## src/rtl/edge_cfg_sched.sv

```systemverilog
// -----------------------------------------------------------------------------
// edge_cfg_sched
//
// Frame-synchronous configuration scheduler for the edge-detect/cartoon
// pipeline. Filter-mode change requests from the control decoder are accepted
// over a valid/ready handshake and held until the next frame start. At that
// frame start the new filt_sel/en are driven into the pipeline. The output mux
// is then held on the pass-through path for FLUSH_LINES line starts while the
// Gaussian/Sobel line buffers refill with data filtered under the new mode.
//
// Parameters
//   FLUSH_LINES  lines of pass-through after a config change (1..15)
//   RST_FILT     filt_sel value loaded at reset
//
// Ports
//   clk        in   pixel clock, rising edge
//   rst        in   asynchronous active-low reset
//   x_count    in   horizontal pixel counter, 0 = first pixel of a line
//   col        in   line counter, 0 = first line of a frame
//   req_valid  in   a config request is presented
//   req_filt   in   requested filter select
//   req_en     in   requested edge enable
//   req_ready  out  request accepted on a cycle with req_valid && req_ready
//   filt_sel   out  applied filter select
//   en         out  applied edge enable
//   use_pass   out  1 = downstream mux selects pass_thru
//   applied    out  one-cycle pulse when a config becomes live
//   busy       out  high in any state other than RUN
//   state_dbg  out  current FSM state, for debug and checkers
// -----------------------------------------------------------------------------
module edge_cfg_sched #(
  parameter int         FLUSH_LINES = 4,
  parameter logic [3:0] RST_FILT    = 4'h0
) (
  input  logic        clk,
  input  logic        rst,
  input  logic [12:0] x_count,
  input  logic [12:0] col,
  input  logic        req_valid,
  input  logic [3:0]  req_filt,
  input  logic        req_en,
  output logic        req_ready,
  output logic [3:0]  filt_sel,
  output logic        en,
  output logic        use_pass,
  output logic        applied,
  output logic        busy,
  output logic [1:0]  state_dbg
);

  typedef enum logic [1:0] {
    WAIT_FRAME = 2'd0,
    FLUSH      = 2'd1,
    RUN        = 2'd2,
    PENDING    = 2'd3
  } state_t;

  localparam logic [3:0] FLUSH_CNT = FLUSH_LINES[3:0];

  state_t      state_q, state_d;
  logic [12:0] x_prev_q;
  logic [3:0]  line_cnt_q, line_cnt_d;
  logic [3:0]  pend_filt_q, pend_filt_d;
  logic        pend_en_q, pend_en_d;
  logic [3:0]  filt_q, filt_d;
  logic        en_q, en_d;
  logic        applied_q, applied_d;

  logic        ls;
  logic        fs;
  logic        handshake;
  logic        cfg_differs;

  // Line start is a wrap of the pixel counter back to zero. Comparing against
  // the previous cycle means a counter parked at zero only strobes once.
  assign ls = (x_prev_q != 13'd0) && (x_count == 13'd0);
  assign fs = ls && (col == 13'd0);

  // Handshake: a transfer happens on any cycle where req_valid && req_ready
  // are both high. req_ready is a decode of the state register, so it is
  // stable for the whole cycle and drops on the cycle after a transfer; the
  // requester may change or hold req_filt/req_en freely while req_ready is low.
  assign handshake = req_valid && req_ready;

  assign cfg_differs = ({pend_filt_q, pend_en_q} != {filt_q, en_q});

  always_comb begin
    state_d     = state_q;
    line_cnt_d  = line_cnt_q;
    pend_filt_d = pend_filt_q;
    pend_en_d   = pend_en_q;
    filt_d      = filt_q;
    en_d        = en_q;
    applied_d   = 1'b0;

    unique case (state_q)
      WAIT_FRAME: begin
        if (fs) begin
          state_d    = FLUSH;
          line_cnt_d = 4'd0;
        end
      end

      FLUSH: begin
        // The fs that brought us here was consumed by the transition, so only
        // later line starts (including later frame starts) are counted.
        if (ls) begin
          line_cnt_d = line_cnt_q + 4'd1;
          if (line_cnt_q + 4'd1 == FLUSH_CNT) begin
            state_d   = RUN;
            applied_d = 1'b1;
          end
        end
      end

      RUN: begin
        // A request arriving together with fs is parked; it waits for the
        // following frame start so the current frame is never disturbed.
        if (handshake) begin
          pend_filt_d = req_filt;
          pend_en_d   = req_en;
          state_d     = PENDING;
        end
      end

      PENDING: begin
        if (fs) begin
          if (cfg_differs) begin
            filt_d     = pend_filt_q;
            en_d       = pend_en_q;
            line_cnt_d = 4'd0;
            state_d    = FLUSH;
          end else begin
            // Nothing changes in the pipeline, so the line buffers stay valid
            // and no flush is needed.
            applied_d = 1'b1;
            state_d   = RUN;
          end
        end
      end

      default: begin
        state_d = WAIT_FRAME;
      end
    endcase
  end

  always_ff @(posedge clk or negedge rst) begin
    if (!rst) begin
      state_q     <= WAIT_FRAME;
      x_prev_q    <= 13'd0;
      line_cnt_q  <= 4'd0;
      pend_filt_q <= 4'd0;
      pend_en_q   <= 1'b0;
      filt_q      <= RST_FILT;
      en_q        <= 1'b0;
      applied_q   <= 1'b0;
    end else begin
      state_q     <= state_d;
      x_prev_q    <= x_count;
      line_cnt_q  <= line_cnt_d;
      pend_filt_q <= pend_filt_d;
      pend_en_q   <= pend_en_d;
      filt_q      <= filt_d;
      en_q        <= en_d;
      applied_q   <= applied_d;
    end
  end

  // All outputs come straight from registers or decodes of the state register.
  assign req_ready = (state_q == RUN);
  assign use_pass  = (state_q == WAIT_FRAME) || (state_q == FLUSH);
  assign busy      = (state_q != RUN);
  assign filt_sel  = filt_q;
  assign en        = en_q;
  assign applied   = applied_q;
  assign state_dbg = state_q;

endmodule

```

## config.mk

```make
export PLATFORM = ihp-sg13g2
export DESIGN_NAME = edge_cfg_sched
export DESIGN_NICKNAME = d
export VERILOG_FILES = /design/src/rtl/edge_cfg_sched.sv
export SDC_FILE = /design/constraint.sdc
export NUM_CORES = 1
export LEC_CHECK = 0
export BUFFER_PORTS_ARGS = -buffer_cell sg13g2_buf_2
export CORE_MARGIN = 20
export CORE_UTILIZATION = 25
export CTS_CLUSTER_DIAMETER = 100
export DETAILED_ROUTE_END_ITERATION = 8
export GPL_ROUTABILITY_DRIVEN = 0
export HOLD_SLACK_MARGIN = 0.05
export PLACE_DENSITY = 0.48
export SLEW_MARGIN = 30
export SYNTH_ARGS = -nofsm -noshare
export SYNTH_HDL_FRONTEND = slang
export SYNTH_SLANG_ARGS = --single-unit
```

## constraint.sdc

```tcl
create_clock -name clk -period 1.8 [get_ports clk]
set_clock_uncertainty 0.1 [all_clocks]
set_input_delay 0.36 -clock clk [delete_from_list [all_inputs] [get_ports clk]]
set_output_delay 0.36 -clock clk [all_outputs]
set_load 0.005 [all_outputs]
```

Word-level counts from Yosys, hierarchy flattened
Index checks and enable logic that the tools add are counted.
- mux-type cells: 17
- add/subtract/negate cells: 1
- reductions and logical operators: 13
- eq/ne operators: 12
- operators by type and width (kind ; number):
    logical NOT 13 bit ; 2
    two-way mux 4 bit ; 4
    nonzero test 13 bit ; 1
    two-way mux 2 bit ; 6
    inequality test 2 bit, second input constant ; 6
    one-hot mux 4 bit (3 select lines) ; 1
    AND reduction 5 bit ; 2
    one-hot mux 2 bit (4 select lines) ; 1
    inequality test 5 bit ; 1
    adder 4 x 1 -> 4 bit, second input constant ; 1
    == test 2 bit, second input constant ; 2
    == test 4 x 3 -> 1 bit, second input constant ; 1
    two-way mux 1 bit ; 4
    logical AND 1 bit ; 3
    AND reduction 3 bit ; 1
    nonzero test 3 bit ; 1
    == test 2 x 1 -> 1 bit, second input constant ; 1
    logical NOT 2 bit ; 1
    inequality test 2 x 1 -> 1 bit, second input constant ; 1
    one-hot mux 1 bit (2 select lines) ; 1
    AND reduction 2 bit ; 1
    logical OR 1 bit ; 1
- logic and storage cells: 51
- input bits: 34
- register bits after elaboration: 30
- output and inout bits: 11

Logic depth before layout (Yosys ltp)
Gate-level depths: netlist (run 1).
- depth after elaboration: 5
- mapped depth: 6
- depth with buffers taken out: 6

Least setup slack after synthesis (run 1)
OpenSTA, ideal clock, no wires.
- path kind: input to register
- start point: input x_count[12]
- end point: register filt_q[0] (netlist: filt_sel[0])
- setup slack: 0.315 ns
- required time: 1.578 ns
- cell stages on the path: 6
- buffers on the path: 0
- arrival time: 1.263 ns
- setup time: 0.122 ns
- cell sequence: nor4_2 -> nand4_1 -> nor2b_2 -> nand2_2 -> nor3_2 -> mux2_1
- word-level cells in the longest chain between the ends: 4
- ends and longest elaborated chain (item ; RTL line ; RTL):
    start, declared ; 37 ; input logic [12:0] x_count,
    logical NOT 13 bit ; 76 ; assign ls = (x_prev_q != 13'd0) && (x_count == 13'd0);
    logical AND 1 bit ; 76 ;
    logical AND 1 bit ; 77 ; assign fs = ls && (col == 13'd0);
    AND reduction 3 bit (no line) ; - ;
    end signal, assigned ; 164 ; filt_q <= filt_d;
    end, declared ; 65 ; logic [3:0] filt_q, filt_d;
Every way passes these cells.
A chain may end at the register's enable or synchronous reset.

Final worst setup path (run 1)
- start point: register state_q[1] (netlist: state_dbg[1])
- end point: output busy
- word-level cells in the longest chain between the ends: 1
- ends and longest elaborated chain (item ; RTL line ; RTL):
    start, declared ; 60 ; state_t state_q, state_d;
    start signal, assigned ; 159 ; state_q <= state_d;
    inequality test 2 bit ; 173 ; assign busy = (state_q != RUN);
    end, declared ; 47 ; output logic busy,
Every way passes these cells.

==> results by group, run 1 <==
Run status
  – Status: completed

Worst setup path
  – CP arrival: between 0.9 and 1 ns
  – WS Path Type: reg -> out
  – Worst reg2reg setup slack: between 0.5 and 0.6 ns
  – Crit. End Element: output port
  – Critical Path RT: around 1.3 ns
  – CP Max Fanout: 8
  – Reg2reg start: x_prev_q[3]$_DFF_PN0_
  – Cell mode on critical path: inv_1
  – Reg-to-reg critical path endpoint: state_dbg[0]$_DFFE_PN0P_
  – Critical Path Max Stage Delay: around 0.27 ns
  – Setup crit end: busy
  – Worst-path cell chain: inv_1 > nor2_1 > inv_1 > buf_2
  – CP max-delay cell: dfrbpq_1
  – Worst setup path start: state_dbg[1]$_DFFE_PN0P_
  – Reg2Reg Depth: 7
  – Startpoint Class: register

Yosys
  – Syn_nets: 143
  – Top post-synthesis cells by area: dfrbpq_1 (62%), mux2_1 (8.5%), o21ai_1 (3.1%)
  – Register bit total from synthesis: 30
  – Post-Synthesis Cell Area: 2360 sq um
  – Complex-gate fraction of the synthesized area: under 10%
  – YS warnings: 1
  – Main combinational cell family by area after synthesis: simple AND/OR/NAND/NOR gates
  – XOR/XNOR share of the synthesized area: just over 3%
  – Cells after synthesis: 109
  – Post-synthesis mux area share: ~8.5%
  – Unique masters post-synth: 24
  – Post-synthesis area per instance: roughly 22 sq um
  – Synth area leader: dfrbpq_1
  – Simple-Gate Fraction of Synth Area: a little under a fifth
  – Yosys top cell area share: between 60% and 70%
  – Sequential-to-total area share from yosys stat: 62.4%

Placed design
  – Placed Area: ~2800 sq um
  – Post-DP HPWL: between 3000 and 4000 microns
  – IO Port Bufs: 44

Floorplan
  – Die Width: between 100 and 150 microns
  – I/O pin total: 45
  – Die height: about 140 microns
  – Initial Utilization: 26.9%
  – Tap Cells: 0
  – Core Box Area: roughly 8800 sq um
  – FP Rows: 24
  – Die area: between 15000 and 20000 sq um

Cells and area
  – Synth-to-Final Area Change: 24.8%
  – # nets final: 204
  – Share of layout cells above drive strength 1: a little over a third
  – Inserted Diodes: 0
  – Final Cell Area: between 2000 and 3000 sq um

Global routing
  – Pin count of the biggest net entering global routing: 9
  – First-pass GRT wire length: 7160 microns
  – Total gr overflow: 0
  – Vias in the first global route: just over 1000
  – GR Util All Layers: ~3.6%
  – Initial antenna violation count: 0

Power
  – Net Sw Power: roughly 0.18 mW
  – Total power: roughly 1.3 mW
  – Switching Fraction: 13.8%
  – Clock power share: approximately a quarter
  – VDD IR max: between 3 and 4 mV
  – Comb power frac: 3.1%
  – Pleak: ~380 nW
  – Int Pwr: 1.11 mW
  – Pwr/cell area: roughly 440 nW/um^2
  – Sequential Power Share: a little over two thirds

Timing
  – RSZ-0062 raised after global routing: no
  – Hold Violations, Final: 0
  – Crit share post-route: roughly four fifths
  – Slew Limit Fails: 0
  – Total negative slack: 0 ns
  – Max Fclk: 707 MHz
  – Max-fanout violation count: 0
  – Slew HR: between 90% and 100%
  – Least-Margin Pin Slew: around 0.24 ns
  – Final setup vio count: 0
  – Final Critical Period: between 1 and 1.5 ns

Clocking
  – Cts hold-fix bufs: 0
  – Num CTS Buffers: 9
  – CTS Buffer Depth: 2
  – CTS tree: built
  – Resize count post-CTS: 0
  – Clock latency at the later pin of the worst-skew pair: 0.22 ns
  – Post-CTS setup buffers: 0
  – CTS Sinks: 30
  – H-tree Lvls: 3
  – Worst-path clk slew: about 0.040 ns
  – Root Buffer Master: buf_4

Drt
  – WL final: between 4000 and 5000 microns
  – Drt first pass iters: 4
  – Total number of vias: between 900 and 1000
  – Metal3 WL: 2120 microns
  – Top Layer Used: Metal4
  – # DRC: 0
  – DRT Metal2 WL: about 2700 microns
  – DRT antenna net count: 0
  – Avg Vias per Cell: around 5.8
  – Metal4 WL post-DR: approximately 38 microns
  – Routed wire length per instance: between 20 and 30 microns
  – DRT iter0 DRCs: 51

Min path
  – Worst hold path class: in -> reg
  – Hold depth: 1

Run
  – Max Cap Viol: 0
metrics by stage:
step                      hold slack [ns]  worst slack [ns]  util [%]  cells
final                               0.136             0.386      33.6    170
after global placement              0.207             0.169      32.0    159
after floorplan                     0.188             0.315         -    109
after global routing                0.111             0.259      33.6    170
after CTS                           0.126             0.353      33.6    170
after detailed placement            0.215             0.132      32.0    159
power by group through the flow:
| stage | Sequential, mW | Combinational (mW) | Clock (mW) |
|---|---|---|---|
| 6_report | 0.907 | 0.0398 | 0.344 |
| 2_1_floorplan | 0.916 | 0.00303 | 0 |
| 4_1_cts | 0.907 | 0.0406 | 0.352 |
| 3_3_place_gp | 0.916 | 0.0392 | 0 |
| 3_5_place_dp | 0.916 | 0.0405 | 0 |
| 5_1_grt | 0.907 | 0.0440 | 0.380 |
synth_stat cells:
cell and number:
nor3_2 1, a21oi_1 7, nand2b_1 1, nand3_1 3
nor4_1 4, nor2b_2 1, o21ai_1 8, or3_2 1
nand3b_1 1, nor3_1 5, nand4_1 4, mux2_1 11
nand2_2 1, or2_1 1, dfrbpq_1 30, nor4_2 2
nand2_1 5, and2_1 2, a21oi_2 1, or3_1 3
xor2_1 5, nor2_1 6, inv_1 5, a22oi_1 1
area by class of cell:
type / count / area (sq um)
Timing Repair Buffer: 50 / 443
Inverter: 5 / 27.2
Multi-Input combinational cell: 74 / 858
Fill cell: 566 / 5810
Clock buffer: 9 / 131
Clock inverter: 2 / 10.9
Sequential cell: 30 / 1470
placed cells by master (no fill, tap or decap):
cell type,synthesis,layout
a21oi_1,7,7
a21oi_2,1,1
a22oi_1,1,1
and2_1,2,2
buf_1,0,6
buf_2,0,44
buf_4,0,9
dfrbpq_1,30,30
inv_1,5,7
mux2_1,11,11
nand2_1,5,5
nand2_2,1,1
nand2b_1,1,1
nand3_1,3,3
nand3b_1,1,1
nand4_1,4,4
nor2_1,6,6
nor2b_2,1,1
nor3_1,5,5
nor3_2,1,1
nor4_1,4,4
nor4_2,2,2
o21ai_1,8,8
or2_1,1,1
or3_1,3,3
or3_2,1,1
xor2_1,5,5
registers in the layout, indices dropped and copies added (netlist names):
name / flops
state_dbg: 2
en: 1
pend_en_q: 1
line_cnt_q: 4
pend_filt_q: 4
applied: 1
filt_sel: 4
x_prev_q: 13
logic make-up (layout without fill, tap and decap cells):
kind of cell,after synthesis,after routing
simple gates,41,41
flops,30,30
compound gates,17,17
mux,11,11
xor+xnor,5,5
buf+inv,5,66
critical path: cells and delay by family, from the launching register on:
family	cells	cell delay (ns)
flops	1	0.27
simple gates	1	0.18
buf+inv	3	0.29
worst min-delay path by stage:
stage | from | end | slack, ns
floorplan | line_cnt_q[3]$_DFFE_PN0P_ | line_cnt_q[3]$_DFFE_PN0P_ | 0.19
global placement | line_cnt_q[3]$_DFFE_PN0P_ | line_cnt_q[3]$_DFFE_PN0P_ | 0.21
detailed placement | line_cnt_q[3]$_DFFE_PN0P_ | line_cnt_q[3]$_DFFE_PN0P_ | 0.22
CTS | x_count[4] | x_prev_q[4]$_DFF_PN0_ | 0.13
global route | x_count[4] | x_prev_q[4]$_DFF_PN0_ | 0.11
finish | x_count[6] | x_prev_q[6]$_DFF_PN0_ | 0.14
layer usage:
| layer | track usage [%] | vias to the layer above |
|---|---|---|
| Metal1 | - | 540 |
| Metal2 | 8.98 | 441 |
| Metal3 | 5.92 | 11 |
| Metal4 | 0 | 0 |
| Metal5 | 0 | - |
No activity file was read; power rests on OpenSTA's default activity.
==> run 2, diff against run 1 <==
--- a/config.mk
+++ b/config.mk
@@ -12,7 +12,7 @@
 export DETAILED_ROUTE_END_ITERATION = 8
 export GPL_ROUTABILITY_DRIVEN = 0
 export HOLD_SLACK_MARGIN = 0.05
-export PLACE_DENSITY = 0.48
+export PLACE_DENSITY = 0.49
 export SLEW_MARGIN = 30
 export SYNTH_ARGS = -nofsm -noshare
 export SYNTH_HDL_FRONTEND = slang
==> constraint.sdc (replaced) <==
create_clock -name clk -period 1.2 [get_ports clk]
set_clock_uncertainty 0.1 [all_clocks]
set_input_delay 0.24 -clock clk [delete_from_list [all_inputs] [get_ports clk]]
set_output_delay 0.24 -clock clk [all_outputs]
set_load 0.005 [all_outputs]
==> results by group, run 2 (same netlist as run 1, synthesis figures left out) <==
Worst setup path
  – Worst reg2reg setup slack: 0.02 ns (-0.50 ns)
  – Critical Path RT: 1.20 ns (-0.14 ns)
  – Reg2Reg Depth: 7 (unchanged)
  – Crit. End Element: register
  – CP arrival: 1.22 ns (+0.27 ns)
  – CP Max Fanout: 4 (-4)
  – Reg-to-reg critical path endpoint: state_dbg[0]$_DFFE_PN0P_
  – Startpoint Class: primary input
  – Reg2reg start: x_prev_q[3]$_DFF_PN0_
  – WS Path Type: in -> reg

Timing
  – Hold WS: 0.0819 ns (-0.0537 ns)
  – Final Critical Period: 1.22 ns
  – Max Fclk: ~800 MHz
  – Final worst slack: -0.0152 ns (-0.401 ns)
  – Final setup vio count: 1 (+1)
  – Hold Violations, Final: 0 (unchanged)
  – RSZ-0062 raised after global routing: yes
  – Crit share post-route: 101%
  – Slew Limit Fails: 0 (unchanged)
  – Least-Margin Pin Slew: 0.213 ns (-0.0241 ns)
  – Max-fanout violation count: 0 (unchanged)
  – Slew HR: 91.5% (+0.96 points)

Cells and area
  – Top reg by flops: x_prev_q
  – Post-route insts no fill: 198 (+16%)
  – # nets final: 232 (+14%)
  – Share of layout cells above drive strength 1: 35.9% (+0.56 points)
  – Synth-to-Final Area Change: 43.1%
  – Final Cell Area: 3370 sq um (+15%)
  – Most frequent cells in the layout: buf_2 (44), dfrbpq_1 (30), buf_1 (21), mux2_1 (11)
  – Number of flip-flops in the largest register: 13 (unchanged)
  – Inserted Diodes: 0 (unchanged)
  – Commonest non-fill, non-tap cell in the layout: buf_2

Power
  – Total power: 1.97 mW (+52%)
  – Pwr/cell area: 583 nW/um^2 (+33%)
  – Pleak: 356 nW (-6.1%)
  – VDD IR max: 5.77 mV (+55%)

Global routing
  – Metal3 Use GR: 6.86% (+0.94 points)
  – First-pass GRT wire length: 8020 microns (+12%)
  – Gr busiest metal: Metal2
  – GR Util All Layers: 3.95% (+0.31 points)
  – Initial antenna violation count: 0 (unchanged)
  – GR Util Metal4: 0% (unchanged)
  – Pin count of the biggest net entering global routing: 9 (unchanged)
  – Vias in the first global route: 1218 (+20%)
  – Metal2 Use GR: 9.18% (+0.20 points)
  – Total gr overflow: 0 (unchanged)

Floorplan
  – I/O pin total: 45 (unchanged)
  – Die height: 137 microns (unchanged)
  – Core Box Area: 8750 sq um (unchanged)
  – Die area: 18800 sq um (unchanged)
  – Die Width: 137 microns (unchanged)
  – Tap Cells: 0 (unchanged)
  – FP Rows: 24 (unchanged)
  – Initial Utilization: 26.9% (unchanged)

Min path
  – Worst hold path class: in -> reg
  – Worst hold path startpoint: x_count[7]
  – Hold Crit Endpoint: x_prev_q[7]$_DFF_PN0_
  – Hold depth: 2 (+1)

Drt
  – DRT antenna net count: 0 (unchanged)
  – Metal3 WL: 2530 microns (+20%)
  – # DRC: 0 (unchanged)
  – DRT iter0 DRCs: 37 (-27%)
  – Avg Vias per Cell: 5.47 (-6.3%)
  – Routed wire length per instance: 25.9 microns (-8.7%)
  – WL final: 5120 microns (+6.3%)
  – DRT Metal2 WL: 2570 microns (-3.5%)
  – Total number of vias: 1083 (+9.2%)
  – Metal4 WL post-DR: 20 microns (-47%)
  – Drt first pass iters: 4 (unchanged)

Clocking
  – CTS Buffer Depth: 2 (unchanged)
  – Clock latency at the later pin of the worst-skew pair: 0.22 ns (about the same)
  – H-tree Lvls: 3 (unchanged)
  – CTS tree: built
  – Root Buffer Master: buf_4
  – CTS Sinks: 30 (unchanged)
  – Worst-path clk slew: 0.04 ns (about the same)
  – Num CTS Buffers: 9 (unchanged)

Run
  – Max Cap Viol: 0 (unchanged)

Run status
  – Status: finished with violations
  – Failing checks: negative setup slack

Placed design
  – Post-DP HPWL: 4120 microns (+3.5%)
  – DP Cell Count: 175 (+10%)
  – Placed Area: 2970 sq um (+6.2%)
  – IO Port Bufs: 44 (unchanged)
-- run 2: cell count changes in the layout (fill, tap and decap cells not counted) --
cell,previous run,this run
a21oi_1,7,6
nor3_2,1,2
nor4_2,2,6
nor4_1,4,0
buf_1,6,21
buf_16,0,1
a21oi_2,1,2
nor3_1,5,4
nor2_1,6,5
nor2_2,0,1
buf_8,0,3
dlygate4sd3_1,0,9
-- run 2: power breakdown --
part           internal [mW]  switching, mW
logic                 0.0585         0.0325
clock network          0.278          0.236
registers               1.36        0.00461
-- run 2: critical path: stages --
cell and delay [ns]:
buf_2 0.06, nor4_2 0.13, nand4_1 0.19, buf_2 0.14, buf_1 0.07, nor2_1 0.06
a22oi_1 0.08, o21ai_1 0.06, mux2_1 0.17
-- run 2: worst max path at each step --
stage,startpoint,slack (ns),end
floorplan,col[12],-0.14,filt_sel[0]$_DFFE_PN0P_
global placement,x_count[10],-0.21,line_cnt_q[3]$_DFFE_PN0P_
detailed placement,x_count[10],-0.23,line_cnt_q[3]$_DFFE_PN0P_
CTS,x_prev_q[8]$_DFF_PN0_,-0.02,state_dbg[0]$_DFFE_PN0P_
global route,col[3],-0.07,state_dbg[0]$_DFFE_PN0P_
finish,col[3],-0.02,state_dbg[0]$_DFFE_PN0P_
-- run 2: repair_timing --
item                                   in CTS  in global routing
endpoints found under the hold margin       9                  0
pin swaps                                   6                  7
gates resized for setup                     1                  7
setup buffers                               0                  3
hold buffers                                9                  0
gates cloned                                0                  0
setup endpoints to repair                  10                 15
-- run 2: metal layers --
layer	up-vias	share of wire, %
Metal5	-	0
Metal4	0	0.39
Metal3	6	49
Metal2	480	50
Metal1	597	-
-- run 2: cell type report --
class                      count  area (sq um)
inverter                       5          27.2
multi-input combinational     74           918
clock buffer                   9           131
clock inverter                 2          10.9
timing repair buffer          78           815
sequential                    30          1470
fill                         556          5380
-- run 2: per-stage QoR --
step / util (%) / worst slack [ns] / setup TNS [ns]
final: 38.5 / -0.0152 / -0.0152
after global routing: 38.5 / -0.0731 / -0.384
after CTS: 37.4 / -0.0214 / -0.0214
after detailed placement: 34.0 / -0.233 / -2.29
after global placement: 34.0 / -0.212 / -2.16
after floorplan: - / -0.138 / -0.863
